`config.mk`:
```
export PLATFORM = ihp-sg13g2
export DESIGN_NAME = dca_matrix_store_packer
export DESIGN_NICKNAME = d
export VERILOG_FILES = /design/src/rtl/dca_store_pkg.sv /design/src/rtl/dca_row_serializer.sv /design/src/rtl/dca_matrix_store_packer.sv
export SDC_FILE = /design/constraint.sdc
export NUM_CORES = 1
export LEC_CHECK = 0
export ABC_CLOCK_PERIOD_IN_PS = 2600
export BUFFER_PORTS_ARGS = -buffer_cell sg13g2_buf_2
export CORE_ASPECT_RATIO = 0.7
export CORE_MARGIN = 20
export CORE_UTILIZATION = 47
export DETAILED_ROUTE_END_ITERATION = 7
export GPL_TIMING_DRIVEN = 1
export PLACE_DENSITY = 0.71
export SKIP_LAST_GASP = 1
export SLEW_MARGIN = 20
export SYNTH_ARGS = -nofsm -noshare
export SYNTH_HDL_FRONTEND = slang
export SYNTH_SLANG_ARGS = --single-unit
export TNS_END_PERCENT = 1
```
`constraint.sdc`:
```
create_clock -name clk -period 2.6 [get_ports clk]
set_clock_uncertainty 0.1 [all_clocks]
set_input_delay 0.52 -clock clk [delete_from_list [all_inputs] [get_ports clk]]
set_output_delay 0.52 -clock clk [all_outputs]
set_load 0.05 [all_outputs]
```
`src/rtl/dca_store_pkg.sv`:
```
// ---------------------------------------------------------------------------
// dca_store_pkg
// Shared definitions for the matrix store path: FSM state encoding used by
// dca_matrix_store_packer, the AXI write-response codes, and the helper
// that derives how many AXI data beats make up one tensor row.
// ---------------------------------------------------------------------------
package dca_store_pkg;

   // Store FSM states, kept as plain constants so older tools that only see
   // a two-bit vector still decode them the same way.
   typedef logic [1:0] state_t;
   localparam state_t ST_IDLE   = 2'd0;
   localparam state_t ST_RUN    = 2'd1;
   localparam state_t ST_WAIT_B = 2'd2;
   localparam state_t ST_DONE   = 2'd3;

   // AXI BRESP encodings
   localparam logic [1:0] RESP_OKAY   = 2'b00;
   localparam logic [1:0] RESP_EXOKAY = 2'b01;
   localparam logic [1:0] RESP_SLVERR = 2'b10;
   localparam logic [1:0] RESP_DECERR = 2'b11;

   // Number of AXI data beats needed to carry one tensor row
   function automatic int calcBeats(input int rowBits, input int dataBits);
      return rowBits / dataBits;
   endfunction

endpackage

```
`src/rtl/dca_row_serializer.sv`:
```
// ---------------------------------------------------------------------------
// dca_row_serializer
// Holds one tensor row and slices it into AXI W beats, lowest element first.
// A new row may be loaded in the same cycle that the last beat of the
// current row handshakes, so rows stream with no bubble.
//
// Ports:
//   clk, rst     clock and synchronous active-high reset
//   load_i       row handshake from the top; captures row_i
//   row_i        full tensor row, element 0 in the LSBs
//   enable_i     top allows beats (AW for this row already accepted)
//   wready_i     AXI W ready
//   full_o       holding register contains a row with beats left
//   wvalid_o     AXI W valid
//   wdata_o      current beat
//   wlast_o      current beat is the final one of the row
//   rowDone_o    final beat of the row handshakes this cycle
// ---------------------------------------------------------------------------
module dca_row_serializer
   import dca_store_pkg::*;
#(
   parameter int BW_ROW  = 128,
   parameter int BW_DATA = 32
) (
   input  logic               clk,
   input  logic               rst,
   input  logic               load_i,
   input  logic [BW_ROW-1:0]  row_i,
   input  logic               enable_i,
   input  logic               wready_i,
   output logic               full_o,
   output logic               wvalid_o,
   output logic [BW_DATA-1:0] wdata_o,
   output logic               wlast_o,
   output logic               rowDone_o
);

   localparam int BEATS   = calcBeats(BW_ROW, BW_DATA);
   localparam int BW_BEAT = (BEATS > 1) ? $clog2(BEATS) : 1;
   localparam logic [BW_BEAT-1:0] LAST_BEAT = BW_BEAT'(BEATS - 1);

   logic [BW_ROW-1:0]  hold_q, hold_d;
   logic [BW_BEAT-1:0] beat_q, beat_d;
   logic               full_q, full_d;
   logic               beatFire;
   logic               atLast;

   // The holding register shifts right after each beat, so the outgoing
   // beat is always sitting in the low bits.
   assign atLast    = (beat_q == LAST_BEAT);
   assign wvalid_o  = full_q && enable_i;
   assign wdata_o   = hold_q[BW_DATA-1:0];
   assign wlast_o   = wvalid_o && atLast;
   assign beatFire  = wvalid_o && wready_i;
   assign rowDone_o = beatFire && atLast;
   assign full_o    = full_q;

   // Next-state: advance on each accepted beat; a load wins over draining
   // because it only happens when the register is empty or just emptied.
   always_comb begin
      hold_d = hold_q;
      beat_d = beat_q;
      full_d = full_q;
      if (beatFire) begin
         hold_d = hold_q >> BW_DATA;
         if (atLast) begin
            beat_d = '0;
            full_d = 1'b0;
         end else begin
            beat_d = beat_q + 1'b1;
         end
      end
      if (load_i) begin
         hold_d = row_i;
         beat_d = '0;
         full_d = 1'b1;
      end
   end

   // State registers
   always_ff @(posedge clk) begin
      if (rst) begin
         hold_q <= '0;
         beat_q <= '0;
         full_q <= 1'b0;
      end else begin
         hold_q <= hold_d;
         beat_q <= beat_d;
         full_q <= full_d;
      end
   end

endmodule

```
`src/rtl/dca_matrix_store_packer.sv`:
```
// ---------------------------------------------------------------------------
// dca_matrix_store_packer
// Takes a store command and a stream of tensor rows and turns each row into
// one AXI4 write burst (AW beat, then BEATS W beats), then waits for every
// B response before pulsing done.
//
// Ports:
//   clk, rst                       clock, synchronous active-high reset
//   cmd_valid/ready, cmd_*         store command (base, stride, row count)
//   row_valid/ready, row_data      tensor rows from the compute array
//   aw*, w*, b*                    AXI4 write channels
//   busy                           command in progress
//   done                           one-cycle completion pulse
//   error                          sticky error response seen this command
// ---------------------------------------------------------------------------
module dca_matrix_store_packer
   import dca_store_pkg::*;
#(
   parameter int BW_AXI_ADDR = 32,
   parameter int BW_AXI_DATA = 32,
   parameter int MATRIX_SIZE = 4,
   parameter int BW_ELEMENT  = 32,
   parameter int BW_NUM_ROW  = 8,
   parameter int BW_TENSOR_ROW = MATRIX_SIZE * BW_ELEMENT
) (
   input  logic                     clk,
   input  logic                     rst,
   input  logic                     cmd_valid,
   output logic                     cmd_ready,
   input  logic [BW_AXI_ADDR-1:0]   cmd_base_addr,
   input  logic [BW_AXI_ADDR-1:0]   cmd_stride,
   input  logic [BW_NUM_ROW-1:0]    cmd_num_row,
   input  logic                     row_valid,
   output logic                     row_ready,
   input  logic [BW_TENSOR_ROW-1:0] row_data,
   output logic                     awvalid,
   input  logic                     awready,
   output logic [BW_AXI_ADDR-1:0]   awaddr,
   output logic [7:0]               awlen,
   output logic                     wvalid,
   input  logic                     wready,
   output logic [BW_AXI_DATA-1:0]   wdata,
   output logic [BW_AXI_DATA/8-1:0] wstrb,
   output logic                     wlast,
   input  logic                     bvalid,
   output logic                     bready,
   input  logic [1:0]               bresp,
   output logic                     busy,
   output logic                     done,
   output logic                     error
);

   localparam int BEATS = calcBeats(BW_TENSOR_ROW, BW_AXI_DATA);

   state_t                  state_q, state_d;
   logic [BW_AXI_ADDR-1:0]  awAddr_q, awAddr_d;
   logic [BW_AXI_ADDR-1:0]  stride_q, stride_d;
   logic [BW_NUM_ROW-1:0]   numRow_q, numRow_d;
   logic [BW_NUM_ROW-1:0]   awCnt_q, awCnt_d;
   logic [BW_NUM_ROW-1:0]   rowCnt_q, rowCnt_d;
   logic [BW_NUM_ROW-1:0]   wRowCnt_q, wRowCnt_d;
   logic [BW_NUM_ROW-1:0]   bCnt_q, bCnt_d;
   logic                    awValid_q, awValid_d;
   logic                    error_q, error_d;

   logic cmdFire, awFire, rowFire, bFire;
   logic serFull, rowDone, wEnable, badResp;

   // A row's W beats may only go out once its AW has been accepted; the
   // row sitting in the serializer is always row number wRowCnt_q.
   assign wEnable   = (awCnt_q > wRowCnt_q);

   assign cmd_ready = (state_q == ST_IDLE) && !rst;
   assign row_ready = (state_q == ST_RUN) && (rowCnt_q < numRow_q) &&
                      (!serFull || rowDone);
   assign awvalid   = awValid_q;
   assign awaddr    = awAddr_q;
   assign awlen     = 8'(BEATS - 1);
   assign wstrb     = '1;
   assign bready    = (state_q == ST_RUN) || (state_q == ST_WAIT_B);
   assign busy      = (state_q == ST_RUN) || (state_q == ST_WAIT_B);
   assign done      = (state_q == ST_DONE);
   assign error     = error_q;

   assign cmdFire = cmd_valid && cmd_ready;
   assign awFire  = awValid_q && awready;
   assign rowFire = row_valid && row_ready;
   assign bFire   = bvalid && bready;
   assign badResp = (bresp == RESP_SLVERR) || (bresp == RESP_DECERR);

   dca_row_serializer #(
      .BW_ROW  (BW_TENSOR_ROW),
      .BW_DATA (BW_AXI_DATA)
   ) u_serializer (
      .clk       (clk),
      .rst       (rst),
      .load_i    (rowFire),
      .row_i     (row_data),
      .enable_i  (wEnable),
      .wready_i  (wready),
      .full_o    (serFull),
      .wvalid_o  (wvalid),
      .wdata_o   (wdata),
      .wlast_o   (wlast),
      .rowDone_o (rowDone)
   );

   // Channel bookkeeping first (AW address accumulator, row/W/B counters,
   // sticky error), then the FSM. The address is a running sum so no
   // multiplier is needed; it wraps modulo the address width on its own.
   // Handshakes on all channels in one cycle are applied together.
   always_comb begin
      state_d   = state_q;
      awAddr_d  = awAddr_q;
      stride_d  = stride_q;
      numRow_d  = numRow_q;
      awCnt_d   = awCnt_q;
      rowCnt_d  = rowCnt_q;
      wRowCnt_d = wRowCnt_q;
      bCnt_d    = bCnt_q;
      awValid_d = awValid_q;
      error_d   = error_q;

      if (awFire) begin
         awAddr_d  = awAddr_q + stride_q;
         awCnt_d   = awCnt_q + 1'b1;
         awValid_d = ((awCnt_q + 1'b1) != numRow_q);
      end
      if (rowFire) begin
         rowCnt_d = rowCnt_q + 1'b1;
      end
      if (rowDone) begin
         wRowCnt_d = wRowCnt_q + 1'b1;
      end
      if (bFire) begin
         bCnt_d = bCnt_q + 1'b1;
         if (badResp) begin
            error_d = 1'b1;
         end
      end

      case (state_q)
         ST_IDLE: begin
            if (cmdFire) begin
               awAddr_d  = cmd_base_addr;
               stride_d  = cmd_stride;
               numRow_d  = cmd_num_row;
               awCnt_d   = '0;
               rowCnt_d  = '0;
               wRowCnt_d = '0;
               bCnt_d    = '0;
               error_d   = 1'b0;
               awValid_d = (cmd_num_row != '0);
               state_d   = (cmd_num_row == '0) ? ST_DONE : ST_RUN;
            end
         end
         ST_RUN: begin
            if (rowDone && ((wRowCnt_q + 1'b1) == numRow_q)) begin
               state_d = ST_WAIT_B;
            end
         end
         ST_WAIT_B: begin
            if (bCnt_d == numRow_q) begin
               state_d = ST_DONE;
            end
         end
         ST_DONE: begin
            state_d = ST_IDLE;
         end
         default: begin
            state_d = ST_IDLE;
         end
      endcase
   end

   // State registers; reset abandons any command in flight
   always_ff @(posedge clk) begin
      if (rst) begin
         state_q   <= ST_IDLE;
         awAddr_q  <= '0;
         stride_q  <= '0;
         numRow_q  <= '0;
         awCnt_q   <= '0;
         rowCnt_q  <= '0;
         wRowCnt_q <= '0;
         bCnt_q    <= '0;
         awValid_q <= 1'b0;
         error_q   <= 1'b0;
      end else begin
         state_q   <= state_d;
         awAddr_q  <= awAddr_d;
         stride_q  <= stride_d;
         numRow_q  <= numRow_d;
         awCnt_q   <= awCnt_d;
         rowCnt_q  <= rowCnt_d;
         wRowCnt_q <= wRowCnt_d;
         bCnt_q    <= bCnt_d;
         awValid_q <= awValid_d;
         error_q   <= error_d;
      end
   end

endmodule
```
==> results.json, run 1 <==
{
  "status": "completed",
  "placed_cell_area_um2": 29700,
  "r2r_cells": 14,
  "yosys_warnings": 1,
  "p_per_area_nw_per_um2": 312,
  "clock-sinks": 239,
  "max_slew_margin_pct": 81.3,
  "ys_seq_elements": 239,
  "slowest_delay_ns": 0.23,
  "cp_data_required_time_ns": 2.63,
  "drv_fanout": 0,
  "ys_types": 37,
  "final_layout_size_suffix_gt1_share_pct": 16.4,
  "grt_first_pass_wirelength_mm": 88.8,
  "die-area_um2": 75500,
  "clk-insertion-delay-late_ns": 0.26,
  "r2r-end": "awaddr[30]",
  "dr.pass1.iters": 5,
  "p_int_uw": 7960,
  "grt_start_max_net_pins": 9,
  "layout_commonest_cell": "nor2_1",
  "clk_pin_slew_ns": 0.02,
  "place_congestion": 0.541,
  "ant_nets": 0,
  "hold_ws_ns": 0.182,
  "pin_count": 294,
  "die-height_um": 236,
  "via_count": 12300,
  "hold_path_class": "reg -> reg",
  "drc_errors": 0,
  "routed_wl_mm": 58.0,
  "synth_area_leaders": "dfrbpq_1 45%, nor2_1 9.8%, mux2_1 7.0%, nor3_1 5.4%, xnor2_1 4.4%",
  "drt_iter0_markers": 565,
  "tightest_slew_ns": 0.468,
  "tap_cells": 0,
  "ir_drop_mv": 5.69,
  "period_needed_ns": 2.45,
  "end_kind": "flip-flop",
  "dp_hpwl_mm": 47.6,
  "ys.flop_type": "dfrbpq_1",
  "leakagePower_uw": 1.57,
  "wl_per_cell_um": 26.0,
  "drv_cap": 0,
  "final_nets": 2434,
  "antenna_found_initial": 0,
  "cts_max_level": 3,
  "seqPwrFrac_pct": 54.7,
  "path_cells": "a22oi_1 > or2_1 > a221oi_1 > buf_2 > a21o_1 > a22oi_1 > buf_2 > a221oi_1 > or4_2 > nand2_2 > mux2_1 > nor2_2 > nor4_2 > nor3_2",
  "grt_pass1_vias": 12700,
  "crit_start": "awaddr[0]",
  "area_delta_synth_final_pct": 22.7,
  "layout.cells.non_filler": 2226,
  "dp_cells": 2180,
  "cts-buffers-inserted": 39,
  "coreArea_um2": 53900,
  "timing.final.crit_share_pct": 94.1,
  "synth_top_area_cell": "dfrbpq_1",
  "final_cell_mix": "348 x nor2_1, 305 x buf_2, 245 x tiehi",
  "final_area_um2": 31600,
  "io_buffer_count": 280,
  "overflow": 0,
  "cts_root_buf": "buf_16",
  "cp-start-kind": "flip-flop",
  "swShare_pct": 19.4,
  "initial_core_util_pct": 47.9,
  "via_per_inst": 5.52,
  "syn-mean-instance-area_um2": 15.4,
  "grt_use_total_pct": 9.93,
  "r2r_setup_slack_ns": 0.15,
  "rsz0062_at_grt": "true",
  "pwr-share-comb_pct": 10.6,
  "hold_buffers": 0,
  "fmax_mhz": 409,
  "endpoint": "awaddr[30]",
  "cp_slowest_cell": "dfrbpq_1",
  "hold_viol": 0,
  "synth_area_um2": 25800,
  "r2r_start": "awaddr[0]",
  "diodes": 0,
  "cts_tree": "built",
  "slew_violations": 0,
  "arrival_ns": 2.48,
  "power_uw": 9870,
  "ys_seq_area_share_pct": 45.4,
  "pwr-share-clk_pct": 34.7,
  "yosys.area.top_type_share_pct": 45.4,
  "syn_inst": 1679,
  "rows": 51,
  "power.switching_uw": 1910,
  "clk_path_buf_depth": 3,
  "finalSetupViolCount": 0,
  "worstSetupPathType": "reg -> reg",
  "cp_max_fo": 7,
  "die_width_um": 320
}
## cell families after synthesis
logic type,after synthesis,share of synthesized area [%]
multiplexers,100,7.04
AND/OR/NAND/NOR,773,24.6
XOR/XNOR,119,6.70
flip-flops,239,45.4
AO/OA/AOI/OAI,215,8.81
other,2,0.0563
buffers and inverters,231,7.33
## worst max-delay path, delay by kind of cell, from the launching register on
kind                   cells  cell delay [ns]
buffers and inverters      2             0.33
AO/OA/AOI/OAI              5             0.82
AND/OR/NAND/NOR            6             0.66
multiplexers               1             0.18
flip-flops                 1             0.23
## flip-flops by register name (all words and copies together) (netlist names)
| signal | count |
|---|---|
| bCnt_q | 8 |
| wRowCnt_q | 8 |
| awCnt_q | 8 |
| numRow_q | 8 |
| rowCnt_q | 8 |
| awaddr | 32 |
| u_serializer.hold_q | 128 |
| stride_q | 32 |
| error | 1 |
| state_q | 2 |
| u_serializer.beat_q | 2 |
| u_serializer.full_o | 1 |
| awvalid | 1 |
## power by group through the flow
stage          clock, µW  combinational, µW  sequential, µW
6_report            3430               1050            5400
5_1_grt             3590               1160            5420
4_1_cts             3470               1040            5400
3_5_place_dp           0               1030            5430
3_3_place_gp           0               1010            5430
2_1_floorplan          0                696            5430
## timing repair
item                                    CTS  global route
setup buffers                             0             4
resized for setup                         0             1
endpoints found under the setup margin    0            10
## cell usage after synthesis (41+ instances only)
cell type and count:
nand2_1 120, xor2_1 41, nor2_1 348, buf_2 41, mux2_1 100, a22oi_1 44, o21ai_1 77, buf_1 131
dfrbpq_1 239, nor3_1 153, xnor2_1 78
## routing by layer
metal	track usage, %	wire length (µm)	up-vias
Metal5	0	34	-
Metal4	0.0461	993	6
Metal3	16.3	26100	213
Metal2	24.2	30900	5472
Metal1	-	-	6601
## through the flow
stage          setup TNS [ns]  util (%)  worst slack, ns
6_report                    0      58.7            0.152
4_1_cts                     0      58.7            0.100
2_1_floorplan               0         -            0.325
3_5_place_dp                0      55.2            0.114
5_1_grt               -0.0897      58.7          -0.0201
3_3_place_gp                0      55.2            0.209
## how the worst min path moves through the flow
stage,startpoint,end,slack (ns),depth (start not counted)
2_1_floorplan,u_serializer.hold_q[100],u_serializer.hold_q[100],0.18,2
3_3_place_gp,error,error,0.17,2
3_5_place_dp,error,error,0.18,2
4_1_cts,error,error,0.19,2
5_1_grt,error,error,0.21,2
6_report,error,error,0.18,2
## cell type report
type | instances | area [µm²]
Sequential cell | 239 | 11700
Multi-Input combinational cell | 1207 | 12200
Timing Repair Buffer | 447 | 3860
Tie cell | 251 | 1820
Clock inverter | 1 | 5.44
Clock buffer | 41 | 1860
Inverter | 40 | 218
Fill cell | 2860 | 22200
Note: power is estimated with default switching activity, not from simulation.
==> run 2: changes to the inputs <==
--- a/config.mk
+++ b/config.mk
@@ -7,3 +7,4 @@
 export LEC_CHECK = 0
-export ABC_CLOCK_PERIOD_IN_PS = 2600
+export ABC_AREA = 1
+export ABC_CLOCK_PERIOD_IN_PS = 2500
 export BUFFER_PORTS_ARGS = -buffer_cell sg13g2_buf_2
@@ -14,3 +15,3 @@
 export GPL_TIMING_DRIVEN = 1
-export PLACE_DENSITY = 0.71
+export PLACE_DENSITY = 0.72
 export SKIP_LAST_GASP = 1
==> constraint.sdc (replaced) <==
create_clock -name clk -period 2.5 [get_ports clk]
set_clock_uncertainty 0.1 [all_clocks]
set_input_delay 0.125 -clock clk [delete_from_list [all_inputs] [get_ports clk]]
set_output_delay 0.125 -clock clk [all_outputs]
set_load 0.05 [all_outputs]
==> run 2 against run 1 <==
Net effect: the run now ends with setup timing unresolved; combinational power grew to 2.5 times the previous value; clock power is 4% lower; cell area is 9.3% higher; first-iteration DRC count is 55% higher; global-route usage is 2.2 points higher; sequential power is 12% higher; final cell count is 15% higher; synthesized area is 7.4% lower; total power is 21% higher; critical path depth is 19 higher; critical path type unchanged; critical endpoint is now awaddr[16].
==> results.json, run 2 <==
{
  "status": "complete, but fails checks",
  "failed_checks": "setup timing",
  "routed_wl_mm": 66.0,
  "syn-mean-instance-area_um2": 14.9,
  "period_needed_ns": 2.91,
  "setup_slack_ns": -0.411,
  "clk-insertion-delay-late_ns": 0.30,
  "grt_pass1_vias": 14500,
  "clk_path_buf_depth": 3,
  "hold_viol": 0,
  "drc_errors": 0,
  "overflow": 0,
  "yosys_warnings": 1,
  "synth_area_leaders": "dfrbpq_1 49%, a21oi_1 8.1%, nand2_1 6.4%, nor2_1 4.4%, buf_1 4.2%",
  "drv_cap": 0,
  "grt_use_total_pct": 12.1,
  "critPathBufInv": 11,
  "yosys.area.top_type_share_pct": 49.1,
  "synth_top_area_cell": "dfrbpq_1",
  "crit_top_cell": "buf_1",
  "via_count": 14300,
  "area_delta_synth_final_pct": 44.9,
  "clock-sinks": 239,
  "cts_root_buf": "buf_8",
  "diodes": 0,
  "arrival_ns": 2.99,
  "pin_count": 294,
  "ys_types": 34,
  "dp_cells": 2175,
  "cts-buffers-inserted": 39,
  "initial_core_util_pct": 47.9,
  "clk_pin_slew_ns": 0.03,
  "slowest_delay_ns": 0.19,
  "drv_fanout": 0,
  "largest_reg_flops": 128,
  "fin_tns_setup_ns": -5.83,
  "die-area_um2": 70700,
  "drt_iter0_markers": 878,
  "rsz0062_at_grt": "true",
  "dp_hpwl_mm": 45.0,
  "timing.final.crit_share_pct": 116,
  "ir_drop_mv": 8.63,
  "ant_nets": 0,
  "final_layout_size_suffix_gt1_share_pct": 16.3,
  "die_width_um": 309,
  "antenna_found_initial": 0,
  "finalSetupViolCount": 41,
  "wl_metal3_mm": 25.6,
  "yosysMostFrequentCell": "dfrbpq_1",
  "layout.cells.non_filler": 2563,
  "ys.flop_type": "dfrbpq_1",
  "regMostFlops": "u_serializer.hold_q",
  "place_congestion": 0.542,
  "fillers": 2245,
  "r2r_setup_slack_ns": -0.41,
  "end_kind": "flip-flop",
  "cp_top_family": "simple AND/OR/NAND/NOR gates",
  "synth_common_cells": "239 x dfrbpq_1, 213 x a21oi_1, 211 x nand2_1",
  "leakagePower_uw": 1.22,
  "p_per_area_nw_per_um2": 347,
  "dr.pass1.iters": 4,
  "coreArea_um2": 49800,
  "placed_cell_area_um2": 28500,
  "max_slew_margin_pct": 85.5,
  "grt_start_max_net_pins": 9,
  "metal4_length_mm": 5.02,
  "syn_inst": 1604,
  "worstSetupPathType": "reg -> reg",
  "ys_seq_elements": 239,
  "cp_data_required_time_ns": 2.58,
  "cp-start-kind": "flip-flop",
  "final_area_um2": 34600,
  "wl_metal2_mm": 35.2,
  "cts_tree": "built",
  "tap_cells": 0,
  "cts_max_level": 3,
  "synth_area_um2": 23900,
  "final_nets": 2771,
  "final_cell_mix": "316 x buf_1, 296 x buf_2, 245 x tiehi",
  "hold_path_class": "in -> reg",
  "layout_commonest_cell": "buf_1",
  "rows": 49,
  "dp_slack_ns": -0.130,
  "slew_violations": 0,
  "ys_seq_area_share_pct": 49.1,
  "via_per_inst": 5.60,
  "grt_first_pass_wirelength_mm": 101,
  "die-height_um": 229,
  "tightest_slew_ns": 0.363,
  "cp_slowest_cell": "dfrbpq_2",
  "io_buffer_count": 280,
  "fmax_mhz": 344,
  "cp_max_fo": 3,
  "wl_per_cell_um": 25.7
}
-- run 2: changes by cell type after synthesis, sizes merged, moves of 61 or more --
| cell | previous run | this run |
|---|---|---|
| inv | 40 | 122 |
| nand2 | 121 | 260 |
| nor3 | 157 | 58 |
| nor2 | 350 | 148 |
| a21oi | 43 | 213 |
| and3 | 3 | 64 |
| mux2 | 100 | 0 |
-- run 2: cell type report --
class                           count  area [µm²]  share of cell area (%)
Multi-Input combinational cell   1090       10300                    29.8
Sequential cell                   239       11700                    33.9
Clock inverter                      1        5.44                  0.0157
Tie cell                          251        1820                    5.27
Clock buffer                       41        1660                    4.81
Timing Repair Buffer              819        8370                    24.2
Inverter                          122         686                    1.98
-- run 2: cells by family (layout without fill, tap and decap cells) --
kind of cell / Yosys count / count (layout) / synth area share [%]
other cells: 2 / 251 / 0.0608
compound gates: 374 / 374 / 15.5
xor+xnor: 65 / 65 / 3.96
simple gates: 651 / 651 / 23.7
flops: 239 / 239 / 49.1
buf+inv: 273 / 983 / 7.73
-- run 2: through the flow --
step	hold WS [ns]	total power, µW	utilization [%]
after floorplan	0.124	7620	-
final	0.0329	12000	69.5
after CTS	0.0132	11900	69.4
after global routing	0.0112	12400	69.5
after detailed placement	0.177	8390	57.3
after global placement	0.172	8330	57.3
-- run 2: path summary, 6_finish.rpt --
| path | to | cells after the start | start |
|---|---|---|---|
| max | awaddr[16] | 33 | awaddr[0] |
| min | awaddr[28] | 5 | cmd_base_addr[28] |
| max reg2reg | awaddr[16] | 33 | awaddr[0] |
| min reg2reg | error | 2 | error |
-- run 2: repair_timing --
action                                 4_1_cts  5_1_grt
resized for setup                            3        7
hold buffers                               202        0
endpoints found under the hold margin      199        0
pin swaps                                    6        4
setup buffers                              148       11
setup endpoints to repair                    8      152
-- run 2: worst reg2reg max path, delay by kind of cell (launching register included) --
| family | cells | stage delay (ns) |
|---|---|---|
| AND/OR/NAND/NOR | 18 | 1.34 |
| flip-flops | 1 | 0.19 |
| XOR/XNOR | 1 | 0.13 |
| AO/OA/AOI/OAI | 3 | 0.26 |
| buffers and inverters | 11 | 0.80 |
-- run 2: report_power, final --
part	internal [µW]	switching (µW)
clock network	2120	1180
registers	5850	199
logic	1020	1620
total	8990	3000
-- run 2: per-layer routing --
| layer | vias to the layer above | track usage, % | share of wire, % |
|---|---|---|---|
| Metal1 | 7174 | - | - |
| Metal2 | 6524 | 31.0 | 53 |
| Metal3 | 622 | 17.1 | 39 |
| Metal4 | 26 | 1.91 | 7.6 |
| Metal5 | - | 0 | 0.18 |
==> run 3: changes to the inputs <==
PLACE_DENSITY = 0.71   (was 0.72)
SYNTH_HIERARCHICAL = 1   (was default)
==> run 3 against run 2 <==
Net effect: the flow still finishes with violations (setup timing); critical path type unchanged; routed wire length shrank 4.9%; largest power group unchanged; via count decreased by 2.1%; cell area decreased by 0.66%; die area up 4.8%; sequential power is 2% lower.
==> results.json, run 3 <==
{
  "synth_top_area_cell": "dfrbpq_1",
  "cts-buffers-inserted": 39,
  "drt_iter0_markers": 792,
  "ant_nets": 0,
  "grt_first_pass_wirelength_mm": 95.8,
  "ys_types": 31,
  "final_cell_mix": "431 x nand2_1, 297 x buf_2, 255 x buf_1",
  "grt_pass1_vias": 14400,
  "die-height_um": 234,
  "yosys_warnings": 4,
  "failed_checks": "setup timing",
  "cp-start-kind": "flip-flop",
  "overflow": 0,
  "syn-mean-instance-area_um2": 13.5,
  "hold_ws_ns": 0.0281,
  "regMostFlops": "u_serializer/hold_q",
  "cp_slowest_cell": "dfrbpq_2",
  "tap_cells": 0,
  "drc_errors": 0,
  "grt_start_max_net_pins": 9,
  "final_layout_size_suffix_gt1_share_pct": 15.8,
  "max_slew_margin_pct": 86.3,
  "layout_commonest_cell": "nand2_1",
  "cts_max_level": 3,
  "io_buffer_count": 280,
  "finalSetupViolCount": 36,
  "wl_per_cell_um": 23.2,
  "syn_inst": 1862,
  "grt_use_total_pct": 10.9,
  "grt_use_metal4_pct": 0.110,
  "globalRoutemetal2Util_pct": 26.5,
  "setup_slack_ns": -0.352,
  "dp_slack_ns": -0.186,
  "die-area_um2": 74100,
  "rows": 50,
  "power_uw": 11700,
  "synth_common_cells": "435 x nand2_1, 239 x dfrbpq_1, 191 x inv_1",
  "clk_pin_slew_ns": 0.02,
  "crit_top_cell": "nand2_2",
  "worstSetupPathType": "reg -> reg",
  "synth_area_um2": 25200,
  "pin_count": 294,
  "die_width_um": 317,
  "yosysMostFrequentCell": "nand2_1",
  "period_needed_ns": 2.85,
  "yosys.area.top_type_share_pct": 46.4,
  "arrival_ns": 2.94,
  "tightest_slew_ns": 0.344,
  "place_congestion": 0.578,
  "p_per_area_nw_per_um2": 339,
  "status": "complete, but fails checks",
  "diodes": 0,
  "antenna_found_initial": 0,
  "ys.flop_type": "dfrbpq_1",
  "clk-insertion-delay-late_ns": 0.30,
  "ys_seq_area_share_pct": 46.4,
  "drv_cap": 0,
  "leakagePower_uw": 1.33,
  "via_count": 14000,
  "clk_path_buf_depth": 3,
  "grt.busiest_layer": "Metal2",
  "hold_path_class": "in -> reg",
  "hold_viol": 0,
  "slowest_delay_ns": 0.19,
  "coreArea_um2": 52300,
  "ys_seq_elements": 239,
  "finish.utilization_pct": 65.7,
  "fmax_mhz": 351,
  "via_per_inst": 5.20,
  "dp_hpwl_mm": 48.2,
  "timing.final.crit_share_pct": 114,
  "synth_area_leaders": "dfrbpq_1 46%, nand2_1 13%, a21oi_1 6.5%, o21ai_1 4.6%, nor2_1 4.4%",
  "cts_root_buf": "buf_8",
  "initial_core_util_pct": 48.3,
  "grt_use_metal3_pct": 17.8,
  "final_nets": 2908,
  "drv_fanout": 0,
  "cp_data_required_time_ns": 2.59,
  "largest_reg_flops": 128,
  "routed_wl_mm": 62.7,
  "end_kind": "flip-flop",
  "rsz0062_at_grt": "true",
  "cts_tree": "built",
  "ir_drop_mv": 23.7,
  "cp_max_fo": 2,
  "area_delta_synth_final_pct": 36.2,
  "dr.pass1.iters": 5,
  "clock-sinks": 239,
  "slew_violations": 0
}
==> run 3: changes by cell type in the layout (fill, tap and decap cells not counted), moves of 8 or more <==
cell	delta
dlygate4sd3_1	-68
a21oi_1	-30
nor2b_1	+30
a221oi_1	-31
nor3_1	-30
a22oi_1	-31
nand2_1	+222
and3_1	-64
inv_1	+72
nand2_2	+8
o21ai_1	+62
nand3_1	+60
buf_1	-61
==> run 3: worst max-delay path: cells and delay by family, from the launching register on <==
| kind | cells | cell delay, ns |
|---|---|---|
| DFF | 1 | 0.19 |
| buffers and inverters | 2 | 0.17 |
| and+or+nand+nor | 36 | 2.11 |
| AOI/OAI and AO/OA | 1 | 0.18 |
==> run 3: final timing paths <==
| path | startpoint | to | slack, ns | cells past startpoint |
|---|---|---|---|---|
| setup reg to reg | awaddr[0] | awaddr[31] | -0.35 | 39 |
| setup / recovery | awaddr[0] | awaddr[31] | -0.35 | 39 |
| hold / removal | row_data[14] | u_serializer/hold_q[14] | 0.03 | 5 |
| hold reg to reg | error | error | 0.19 | 2 |
==> run 3: power breakdown <==
part           internal [µW]  switching [µW]  total (µW)
clock network           2120            1140        3260
logic                    964            1520        2480
registers               5740             170        5910
==> run 3: cell families after synthesis <==
kind of cell | Yosys count | share of synthesized area [%]
and+or+nand+nor | 873 | 27.8
other | 3 | 0.0863
xor gates and xnor gates | 66 | 3.80
DFF | 239 | 46.4
AOI/OAI and AO/OA | 342 | 12.6
buffers and inverters | 339 | 9.30
==> run 3: through the flow <==
stage / cell area (µm²) / setup TNS [ns] / instances
2_1_floorplan: 27100 / -16.12 / 2110
3_3_place_gp: 30000 / -0.167 / 2453
3_5_place_dp: 30000 / -4.09 / 2455
4_1_cts: 34300 / -0.985 / 2694
5_1_grt: 34400 / -26.31 / 2700
6_report: 34400 / -2.87 / 2700
==> run 3: cell type report <==
cell class / count / area, µm²
Timing Repair Buffer: 695 / 6920
Clock inverter: 1 / 5.44
Clock buffer: 41 / 1660
Tie cell: 251 / 1820
Inverter: 192 / 1060
Sequential cell: 239 / 11700
Fill cell: 2660 / 17900
Multi-Input combinational cell: 1281 / 11200
==> run 3: layer usage <==
layer / part of all wire [%] / up-vias / wire length (µm)
Metal5: 0 / - / 0
Metal4: 3.8 / 0 / 2350
Metal3: 45 / 374 / 28100
Metal2: 51 / 6205 / 32300
Metal1: - / 7465 / -
==> run 3: repair_timing <==
| item | in CTS | in global routing |
|---|---|---|
| endpoints found under the hold margin | 131 | 0 |
| endpoints found under the setup margin | 88 | 140 |
| resized for setup | 6 | 2 |
| setup buffers | 63 | 11 |
| hold buffers | 134 | 0 |
| pin swaps | 6 | 10 |
